**src/rtl/serial_pkg.sv**
```systemverilog
// Shared definitions for the serial link blocks.
// Holds the FSM state type and the default word width.
package serial_pkg;

   localparam int SER_WIDTH = 4;

   typedef enum logic [0:0] {
      IDLE  = 1'b0,
      SHIFT = 1'b1
   } state_t;

endpackage

```
**src/rtl/piso_hold_buf.sv**
```systemverilog
// One-entry hold buffer for the piso transmitter.
// Captures a word on load, releases it on take.
module piso_hold_buf #(
   parameter int WIDTH = 4
) (
   input  logic             clk,
   input  logic             reset,
   input  logic             load,
   input  logic [WIDTH-1:0] din,
   input  logic             take,
   output logic [WIDTH-1:0] dout,
   output logic             full
);

   // load only happens when empty, take only when full
   always_ff @(posedge clk or posedge reset) begin
      if (reset) begin
         dout <= '0;
         full <= 1'b0;
      end else if (load) begin
         dout <= din;
         full <= 1'b1;
      end else if (take) begin
         full <= 1'b0;
      end
   end

endmodule

```
**src/rtl/piso_tx.sv**
```systemverilog
// Parallel-in serial-out transmitter with a one-word hold buffer.
// Streams words back to back; all outputs except pi_ready are registered.
module piso_tx
   import serial_pkg::*;
#(
   parameter int WIDTH     = SER_WIDTH,
   parameter bit MSB_FIRST = 1'b1
) (
   input  logic             clk,
   input  logic             reset,
   input  logic [WIDTH-1:0] pi,
   input  logic             pi_valid,
   output logic             pi_ready,
   output logic             so,
   output logic             so_valid,
   output logic             word_done,
   output logic             busy
);

   localparam int CW = (WIDTH > 1) ? $clog2(WIDTH) : 1;
   localparam logic [CW-1:0] LAST = CW'(WIDTH - 1);

   state_t           state;
   state_t           state_n;
   logic [WIDTH-1:0] sr;
   logic [WIDTH-1:0] sr_n;
   logic [CW-1:0]    cnt;
   logic [CW-1:0]    cnt_n;
   logic [WIDTH-1:0] hold_dout;
   logic             hold_full;
   logic             hold_full_n;
   logic             last;
   logic             xfer;
   logic             direct;
   logic             take;
   logic             hold_load;
   logic             bit_n;

   assign pi_ready    = ~hold_full;
   assign last        = (state == SHIFT) && (cnt == LAST);
   assign xfer        = pi_valid & ~hold_full;
   assign direct      = xfer & ((state == IDLE) | last);
   assign take        = last & hold_full;
   assign hold_load   = xfer & ~direct;
   assign hold_full_n = hold_load | (hold_full & ~take);
   assign bit_n       = MSB_FIRST ? sr_n[WIDTH-1] : sr_n[0];

   piso_hold_buf #(
      .WIDTH(WIDTH)
   ) u_hold (
      .clk  (clk),
      .reset(reset),
      .load (hold_load),
      .din  (pi),
      .take (take),
      .dout (hold_dout),
      .full (hold_full)
   );

   // next shifter state: reload from hold, reload from pi, or shift
   always_comb begin
      state_n = state;
      sr_n    = sr;
      cnt_n   = cnt;
      if (take) begin
         state_n = SHIFT;
         sr_n    = hold_dout;
         cnt_n   = '0;
      end else if (direct) begin
         state_n = SHIFT;
         sr_n    = pi;
         cnt_n   = '0;
      end else if (state == SHIFT) begin
         if (last) begin
            state_n = IDLE;
            sr_n    = '0;
            cnt_n   = '0;
         end else begin
            sr_n  = MSB_FIRST ? (sr << 1) : (sr >> 1);
            cnt_n = cnt + 1'b1;
         end
      end
   end

   // shifter state and registered outputs
   always_ff @(posedge clk or posedge reset) begin
      if (reset) begin
         state     <= IDLE;
         sr        <= '0;
         cnt       <= '0;
         so        <= 1'b0;
         so_valid  <= 1'b0;
         word_done <= 1'b0;
         busy      <= 1'b0;
      end else begin
         state     <= state_n;
         sr        <= sr_n;
         cnt       <= cnt_n;
         so        <= (state_n == SHIFT) & bit_n;
         so_valid  <= (state_n == SHIFT);
         word_done <= (state_n == SHIFT) && (cnt_n == LAST);
         busy      <= (state_n == SHIFT) | hold_full_n;
      end
   end

endmodule

```
**config.mk**
```make
export PLATFORM = ihp-sg13g2
export DESIGN_NAME = piso_tx
export DESIGN_NICKNAME = d
export VERILOG_FILES = /design/src/rtl/serial_pkg.sv /design/src/rtl/piso_hold_buf.sv /design/src/rtl/piso_tx.sv
export SDC_FILE = /design/constraint.sdc
export NUM_CORES = 1
export LEC_CHECK = 0
export BUFFER_PORTS_ARGS = -buffer_cell sg13g2_buf_2
export CAP_MARGIN = 40
export CORE_AREA = 17 17 80 83
export DETAILED_ROUTE_END_ITERATION = 12
export DIE_AREA = 0 0 97 100
export GPL_ROUTABILITY_DRIVEN = 0
export PLACE_DENSITY = 0.57
export SLEW_MARGIN = 20
export SYNTH_ARGS = -nofsm -noshare
export SYNTH_HDL_FRONTEND = slang
export SYNTH_SLANG_ARGS = --single-unit
```
**constraint.sdc**
```tcl
create_clock -name clk -period 0.9 [get_ports clk]
set_clock_uncertainty 0.05 [all_clocks]
set_input_delay 0.09 -clock clk [delete_from_list [all_inputs] [get_ports clk]]
set_output_delay 0.09 -clock clk [all_outputs]
set_load 0.005 [all_outputs]
```
==> out/results.txt, run 1 <==
Worst setup EP type - flop
Net Sw Frac - 25.6%
Mapped Cells - 63
Post-synth top area share - 57.5%
Total CTS buffers - 3
Crit-path cells - nand2_2 > buf_1 > o21ai_1 > a221oi_1 > a21oi_1
Power Density - 1550 nW/um^2
IO Port Bufs - 11
Number of antenna violations at the first check in global routing - 0
Fin area - 1420 um^2
Crit path largest cell delay - 210 ps
CP top delay family - compound AO/OA/AOI/OAI gates
Pwr Total - 2.20 mW
Crit path DAT - 870 ps
Yosys warns - 1
Final WL - 2040 um
Global-route wire length before repair - 3280 um
Syn nets - 70
Buf/Inv on CP - 1
Die area - 9700 um^2
Grt total ovfl - 0
Nets@finish - 98
Crit Path Category - flop to flop
Status - complete, no violations
Top post-synthesis cells by area - dfrbpq_1 (57%), mux2_1 (6.1%), a21oi_1 (3.8%)
Slowest stage cell, crit path - dfrbpq_2
Via count - 552
Internal power - 1.63 mW
Max-cap viol count - 0
Boundary pin count - 12
HPWL Detailed - 1560 um
Reg clk slew, reported paths - 80 ps
Pins Over Slew Limit - 0
Slew @ Worst Pin - 202 ps
Area growth from synthesis to layout - 18.7%
Relative max-transition margin - 92.0%
H-tree depth - 1
Drt initial violations - 92
Required @ worst endpoint - 910 ps
Vias per inst - 6.20
Switching Power - 561 uW
Clock share of power - 8.5%
Starting Density - 31.6%
Hold crit path type - input port to flop
Maximum vdd drop - 7.89 mV
Placement Cell Area - 1350 um^2
Combinational power share - 30.4%
Critical Path Fanout Max - 4
TritonCTS clock tree - built
Final setup vio count - 0
Fmax - 1160 MHz
Syn Area/Cell - 19.0 um^2
Seq/Total Area, Yosys - 57.5%
Fin crit share - 95.5%
Tapcells - 0
CTS Buffer Depth - 2
Chip width - 97 um
FP Rows - 16
Post-CTS Hold Buffers - 0
ANT nets after route - 0
Reg power frac - 61.1%
Core area - 3770 um^2
Clock Latency Late Sink - 170 ps
Clk sinks - 14
Synth unique cells - 23
Post-Syn Area - 1190 um^2
Largest net degree at the start of global routing - 9
Fraction of layout cells with a size suffix above 1 - 31.5%
Leak - 152 nW
Hold Fails Final Rpt - 0
Overall Global Routing Usage - 3.24%
Drt drc - 0
CTS root buffer - buf_2
Post-synth top area cell - dfrbpq_1
Fillcell total - 249
Avg WL per Cell - 22.9 um
Max-fanout violation count - 0
Synthesis-stage register bit count - 14
Startpoint class of the critical path - flop
Initial DRT Pass Iterations - 4
Die H - 100 um
Vias in the first global route - 553
Crit path time final - 859 ps
# diodes - 0
[per-layer routing]
layer	global-route usage (%)	wire length (um)
Metal3	4.60	837
Metal2	9.06	1080
Metal4	0	110
Metal5	0	8
[tightest hold or removal path: stages]
cell and delay [ps]:
buf_2 60, nand3_1 40, nand3_1 50
[flip-flops by register name (all words and copies together), names as in the netlist]
register,flops
state,1
cnt,2
sr,3
so,1
word_done,1
u_hold.dout,4
u_hold.full,1
busy,1
[cells in the final DEF (no fill, tap or decap), drive strengths merged]
cell / n
buf: 28
dfrbpq: 14
nand2: 7
o21ai: 5
a21oi: 5
mux2: 4
inv: 4
nor2b: 3
nand3: 3
nand3b: 3
and2: 3
nand4: 2
a22oi: 2
nor2: 2
nor3: 1
a21o: 1
or3: 1
a221oi: 1
[per-stage QoR]
| stage | std cells | TNS, ps | hold slack, ps | util (%) | setup WS (ps) |
|---|---|---|---|---|---|
| 5_1_grt | 89 | -2.76 | 32.3 | 37.5 | -2.76 |
| 4_1_cts | 87 | 0 | 38.2 | 36.8 | 21.8 |
| 3_3_place_gp | 82 | 0 | 234 | 35.7 | 27.8 |
| 3_5_place_dp | 82 | 0 | 236 | 35.7 | 12.0 |
| 2_1_floorplan | 63 | 0 | 153 | - | 75.7 |
| 6_report | 89 | 0 | 47.0 | 37.5 | 40.7 |
[synth_stat cells]
| cell type | number |
|---|---|
| buf_2 | 1 |
| nor2b_1 | 3 |
| mux2_1 | 4 |
| a21o_1 | 1 |
| a21oi_1 | 5 |
| buf_4 | 1 |
| nand2_1 | 5 |
| and2_1 | 2 |
| nor2_1 | 1 |
| nor3_2 | 1 |
| nor2_2 | 1 |
| nand4_1 | 2 |
| and2_2 | 1 |
| a221oi_1 | 1 |
| inv_2 | 1 |
| nand2_2 | 2 |
| or3_1 | 1 |
| dfrbpq_1 | 14 |
| a22oi_1 | 2 |
| inv_1 | 3 |
| nand3b_1 | 3 |
| nand3_1 | 3 |
| o21ai_1 | 5 |
[cell type report]
class	instances	area [um^2]	share of cell area, %
Inverter	4	23.6	1.66
Clock buffer	3	27.2	1.92
Multi-Input combinational cell	43	466	32.9
Timing Repair Buffer	25	207	14.6
Sequential cell	14	693	48.9
[logic make-up (layout without fill, tap and decap cells)]
| kind of cell | after synthesis | in the layout | synth area share (%) |
|---|---|---|---|
| and+or+nand+nor | 25 | 25 | 20.8 |
| AOI/OAI and AO/OA | 14 | 14 | 11.7 |
| DFF | 14 | 14 | 57.5 |
| buffers and inverters | 6 | 32 | 3.95 |
| muxes | 4 | 4 | 6.08 |
[worst paths after layout]
path	start	endpoint	slack [ps]	cells after the start
worst max-delay path	cnt[0]	sr[2]	40	5
worst min-delay path	pi[0]	sr[0]	50	3
worst max register to register	cnt[0]	sr[2]	40	5
worst min register to register	sr[2]	sr[2]	260	2
max in group asynchronous	reset	u_hold.dout[2]	400	3
min in group asynchronous	reset	cnt[0]	220	2
[what timing repair did]
action / 4_1_cts / 5_1_grt
setup buffers: 2 / 2
resized for setup: 0 / 5
pin swaps: 1 / 0
endpoints found under the setup margin: 2 / 8
[power groups by stage]
stage	sequential (mW)	combinational, mW	clock [mW]
floorplan	1.32	0.438	0
global placement	1.35	0.626	0
detailed placement	1.35	0.633	0
CTS	1.33	0.641	0.197
global route	1.36	0.752	0.214
finish	1.34	0.667	0.187
Note: power is estimated with default switching activity, not from simulation.
==> run 2: changes to the inputs <==
PLACE_DENSITY = 0.59   (was 0.57)
==> run 2 against run 1 <==
Critical endpoint is now u_hold.dout[1]. Largest power group unchanged. Power shrank 0.67%. Register-to-register slack is essentially flat. Setup slack gained 12 ps. Non-clock buffer count shrank 5. Die area is the same. Cell count shrank 5.6%. Critical path depth shrank 2. Count of clock-buffer cells in the layout is the same.
==> out/results.txt, run 2 (synthesis gave the netlist of run 1 again) <==
Tapcells - 0 (unchanged)
Core area - 3770 um^2 (unchanged)
Boundary pin count - 12 (unchanged)
Vias in the first global route - 501 (-9.4%)
Top Registers - u_hold.dout: 4 flops, sr: 3 flops, cnt: 2 flops
Critical Path Fanout Max - 7 (+3)
Hold Fails Final Rpt - 0 (unchanged)
Final WL - 1950 um (-4.2%)
Chip width - 97 um (unchanged)
Vias per inst - 5.94 (-4.2%)
FP Rows - 16 (unchanged)
Fillcell total - 250 (+0.40%)
Final setup vio count - 0 (unchanged)
Pins Over Slew Limit - 0 (unchanged)
Max-cap viol count - 0 (unchanged)
Placed Cells - 80 (-2.4%)
Reg clk slew, reported paths - 80 ps (about the same)
Maximum vdd drop - 5.64 mV (-28%)
Leak - 154 nW (+1.1%)
Avg WL per Cell - 23.2 um (+1.5%)
Fin crit share - 94.2% (-1.3 points)
Starting Density - 31.6% (unchanged)
CTS root buffer - buf_2
Fin Setup TNS - 0 ps (unchanged)
Commonest non-fill, non-tap cell in the layout - buf_2
TritonCTS clock tree - built
Total CTS buffers - 3 (unchanged)
Max-fanout violation count - 0 (unchanged)
ANT nets after route - 0 (unchanged)
Required @ worst endpoint - 920 ps (about the same)
Overall Global Routing Usage - 3.20% (-0.045 points)
Via count - 499 (-9.6%)
Crit path DAT - 870 ps (about the same)
CTS Buffer Depth - 2 (unchanged)
Largest net degree at the start of global routing - 9 (unchanged)
Crit Path Category - flop to flop
Max reg flops - 4 (unchanged)
Global-route wire length before repair - 3180 um (-3.1%)
Nets@finish - 93 (-5.1%)
Non-filler cells, final - 84 (-5.6%)
H-tree depth - 1 (unchanged)
Most frequent cells in the layout - buf_2 (17), dfrbpq_1 (11), nand2_1 (5), o21ai_1 (5), buf_1 (5)
Drt drc - 0 (unchanged)
Fmax - 1180 MHz (+1.4%)
Clock Latency Late Sink - 170 ps (about the same)
Most flops, register - u_hold.dout
HPWL Detailed - 1540 um (-1.2%)
Status - complete, no violations
Fin area - 1390 um^2 (-1.9%)
Fraction of layout cells with a size suffix above 1 - 34.5% (+3.1 points)
Clk sinks - 14 (unchanged)
Initial DRT Pass Iterations - 4 (unchanged)
Area growth from synthesis to layout - 16.4%
Placement Cell Area - 1340 um^2 (-0.40%)
IO Port Bufs - 11 (unchanged)
Startpoint class of the critical path - flop
Number of antenna violations at the first check in global routing - 0 (unchanged)
Relative max-transition margin - 90.9% (-1.1 points)
Worst setup path startpoint - u_hold.full
Hold Crit Start - pi[0]
Die H - 100 um (unchanged)
Grt total ovfl - 0 (unchanged)
Crit path time final - 848 ps (-11.6 ps)
Worst r2r src - u_hold.full
Worst setup EP type - flop
Final core area utilization - 36.8% (-0.72 points)
Drt initial violations - 62 (-33%)
# diodes - 0 (unchanged)
Die area - 9700 um^2 (unchanged)
R2r setup slk - 50 ps (about the same)
Hold crit path type - input port to flop
Power Density - 1570 nW/um^2 (+1.3%)
Slew @ Worst Pin - 228 ps (+26.6 ps)
Pwr Total - 2.18 mW (-0.67%)
Unrepaired setup endpoints after global routing - no
run 2: cell count changes in the layout (fill, tap and decap cells not counted), sizes merged:
| cell | before | now |
|---|---|---|
| buf | 28 | 23 |
run 2: worst paths after layout:
kind,end,depth (start not counted)
min in group asynchronous,state,2
max reg2reg,u_hold.dout[1],3
max,u_hold.dout[1],3
min,sr[0],3
min reg2reg,sr[2],2
max in group asynchronous,sr[0],3
run 2: what timing repair did:
action	in CTS	in global routing
resized for setup	0	5
setup buffers	0	1
endpoints found under the setup margin	0	11
hold buffers	0	0
run 2: per-stage QoR:
stage / worst slack [ps] / hold WS, ps
floorplan: 75.7 / 153
global placement: 58.8 / 237
detailed placement: 47.9 / 236
CTS: 29.9 / 45.2
global route: 5.88 / 32.4
finish: 52.3 / 52.6
run 2: routing by layer:
layer	wire (um)	vias to the layer above	part of all wire (%)	GRT usage [%]
Metal2	1130	218	58	9.11
Metal1	-	277	-	-
Metal4	29	0	1.5	0
Metal3	794	4	41	4.41
Metal5	0	-	0	0
run 2: critical path, stage by stage (launching register included):
cell      delay, ps
dfrbpq_2        230
buf_1            80
nor3_2          180
mux2_1          200
run 2: final cells by class:
type	count	area, um^2	share of cell area (%)
clock buffer	3	27.2	1.96
inverter	4	23.6	1.70
sequential	14	691	49.7
timing repair buffer	20	178	12.8
multi-input combinational	43	470	33.8
run 2: where the power goes:
group	total, mW	switching [mW]	internal [mW]
clock	0.186	0.118	0.0672
combinational	0.651	0.316	0.336
sequential	1.34	0.120	1.22
total	2.18	0.554	1.63
==> run 3: changes to the inputs <==
clock period = 0.95 ns   (was 0.9 ns; I/O delays follow)
==> run 3 against run 2 <==
Core utilization is 0.48 points lower. Flip-flop and latch count did not move. Count of clock-buffer cells in the layout is the same. Largest power group unchanged. Register-to-register slack barely moved. Non-clock buffer count is 1 lower. Power fell by 6.3%. Highest routed layer unchanged.
==> out/results.txt, run 3 (synthesis gave the netlist of run 1 again) <==
Status - complete, no violations
Reg power frac - 62.8% (+1.2 points)
Internal power - 1.53 mW (-6.0%)
Initial DRT Pass Iterations - 4 (unchanged)
Die H - 100 um (unchanged)
Most flops, register - u_hold.dout
Worst r2r src - cnt[0]
Power Density - 1490 nW/um^2 (-5.0%)
Fin Setup TNS - 0 ps (unchanged)
Required @ worst endpoint - 970 ps (+50 ps)
Placement Setup Slack - 64.3 ps (+16.4 ps)
Reg2reg path depth - 3 (unchanged)
Relative max-transition margin - 92.1% (+1.2 points)
CTS root buffer - buf_2
Slew @ Worst Pin - 198 ps (-30.8 ps)
IO Port Bufs - 11 (unchanged)
Fin area - 1370 um^2 (-1.3%)
HPWL Detailed - 1520 um (-1.3%)
Die area - 9700 um^2 (unchanged)
ANT nets after route - 0 (unchanged)
Max reg flops - 4 (unchanged)
Nets@finish - 92 (-1.1%)
Clock Latency Late Sink - 170 ps (about the same)
Hold crit path type - input port to flop
R2R Path End - u_hold.dout[3]
Hold Crit Start - pi[0]
R2r setup slk - 70 ps (about the same)
H-tree depth - 1 (unchanged)
Area growth from synthesis to layout - 14.9%
# diodes - 0 (unchanged)
Crit path time final - 884 ps (+35.9 ps)
Crit Path Category - flop to flop
Hold path depth - 2 (-1)
Via count - 507 (+1.6%)
Drt drc - 0 (unchanged)
Worst setup path startpoint - cnt[0]
Placed Cells - 79 (-1.3%)
Unrepaired setup endpoints after global routing - no
CTS Buffer Depth - 2 (unchanged)
Commonest non-fill, non-tap cell in the layout - buf_2
Pins Over Slew Limit - 0 (unchanged)
Crit path DAT - 900 ps (+30 ps)
Fin worst setup slack - 66.4 ps (+14.1 ps)
Switching Power - 515 uW (-7.1%)
Combinational power share - 28.7% (-1.2 points)
Core area - 3770 um^2 (unchanged)
Leak - 154 nW (+0.25%)
Maximum vdd drop - 5.29 mV (-6.3%)
Hold endpoint - u_hold.dout[0]
Non-filler cells, final - 83 (-1.2%)
Tapcells - 0 (unchanged)
Fillcell total - 256 (+2.4%)
Boundary pin count - 12 (unchanged)
Top Registers - u_hold.dout: 4 flops, sr: 3 flops, cnt: 2 flops
WHS - 64.3 ps (+11.7 ps)
FP Rows - 16 (unchanged)
Startpoint class of the critical path - flop
Vias per inst - 6.11 (+2.8%)
Final WL - 1890 um (-3.2%)
Largest net degree at the start of global routing - 8 (-1)
Clk sinks - 14 (unchanged)
Critical Path Fanout Max - 5 (-2)
Number of antenna violations at the first check in global routing - 0 (unchanged)
Fin crit share - 93.0% (-1.2 points)
Avg WL per Cell - 22.7 um (-2.1%)
Hold Fails Final Rpt - 0 (unchanged)
Placement Cell Area - 1320 um^2 (-1.5%)
Clock share of power - 8.5% (about the same)
Chip width - 97 um (unchanged)
Global-route wire length before repair - 3020 um (-5.0%)
Fmax - 1130 MHz (-4.1%)
Fraction of layout cells with a size suffix above 1 - 32.5% (-2.0 points)
Post-CTS Hold Buffers - 0 (unchanged)
Final setup vio count - 0 (unchanged)
Overall Global Routing Usage - 2.96% (-0.23 points)
TritonCTS clock tree - built
Drt initial violations - 54 (-13%)
Worst setup EP type - flop
Total CTS buffers - 3 (unchanged)
Starting Density - 31.6% (unchanged)
Max-cap viol count - 0 (unchanged)
Most frequent cells in the layout - buf_2 (16), dfrbpq_1 (11), buf_1 (6)
Vias in the first global route - 513 (+2.4%)
Max-fanout violation count - 0 (unchanged)
Grt total ovfl - 0 (unchanged)
Reg clk slew, reported paths - 70 ps (about the same)
Net Sw Frac - 25.2% (-0.21 points)
## run 3: worst max path at each step
| stage | cells after the start | slack, ps | end |
|---|---|---|---|
| floorplan | 3 | 130 | u_hold.dout[3] |
| global placement | 3 | 90 | u_hold.dout[2] |
| detailed placement | 3 | 60 | u_hold.dout[0] |
| CTS | 4 | 50 | cnt[1] |
| global route | 5 | 4 | sr[2] |
| finish | 3 | 70 | u_hold.dout[3] |
## run 3: layout make-up
cell class / instances / area [um^2] / share of cell area, %
clock buffers: 3 / 27.2 / 1.98
repair buffers: 19 / 161 / 11.8
inverters: 4 / 23.6 / 1.72
multi-input cells: 43 / 468 / 34.1
flip-flops and latches: 14 / 691 / 50.4
## run 3: power groups by stage
stage | logic, mW | registers [mW] | clock network [mW]
floorplan | 0.415 | 1.25 | 0
global placement | 0.558 | 1.28 | 0
detailed placement | 0.564 | 1.28 | 0
CTS | 0.565 | 1.27 | 0.180
global route | 0.672 | 1.31 | 0.203
finish | 0.586 | 1.28 | 0.174
## run 3: worst max-delay path: stages (launching register included)
cell,delay [ps]
dfrbpq_2,220
and2_2,120
nor3_2,190
mux2_1,200
## run 3: timing repair
action,in CTS,in global routing
resized for setup,0,7
setup buffers,0,1
setup endpoints to repair,0,2
## run 3: through the flow
stage | power (mW) | utilization, %
CTS | 2.01 | 35.7
finish | 2.04 | 36.3
global placement | 1.84 | 35.0
global route | 2.18 | 36.3
detailed placement | 1.85 | 35.0
floorplan | 1.66 | -
## run 3: routing by layer
metal | track usage [%] | wire length [um] | up-vias
Metal2 | 7.94 | 1080 | 226
Metal4 | 0 | 36 | 0
Metal3 | 4.44 | 767 | 9
Metal1 | - | - | 272
Metal5 | 0 | 0 | -
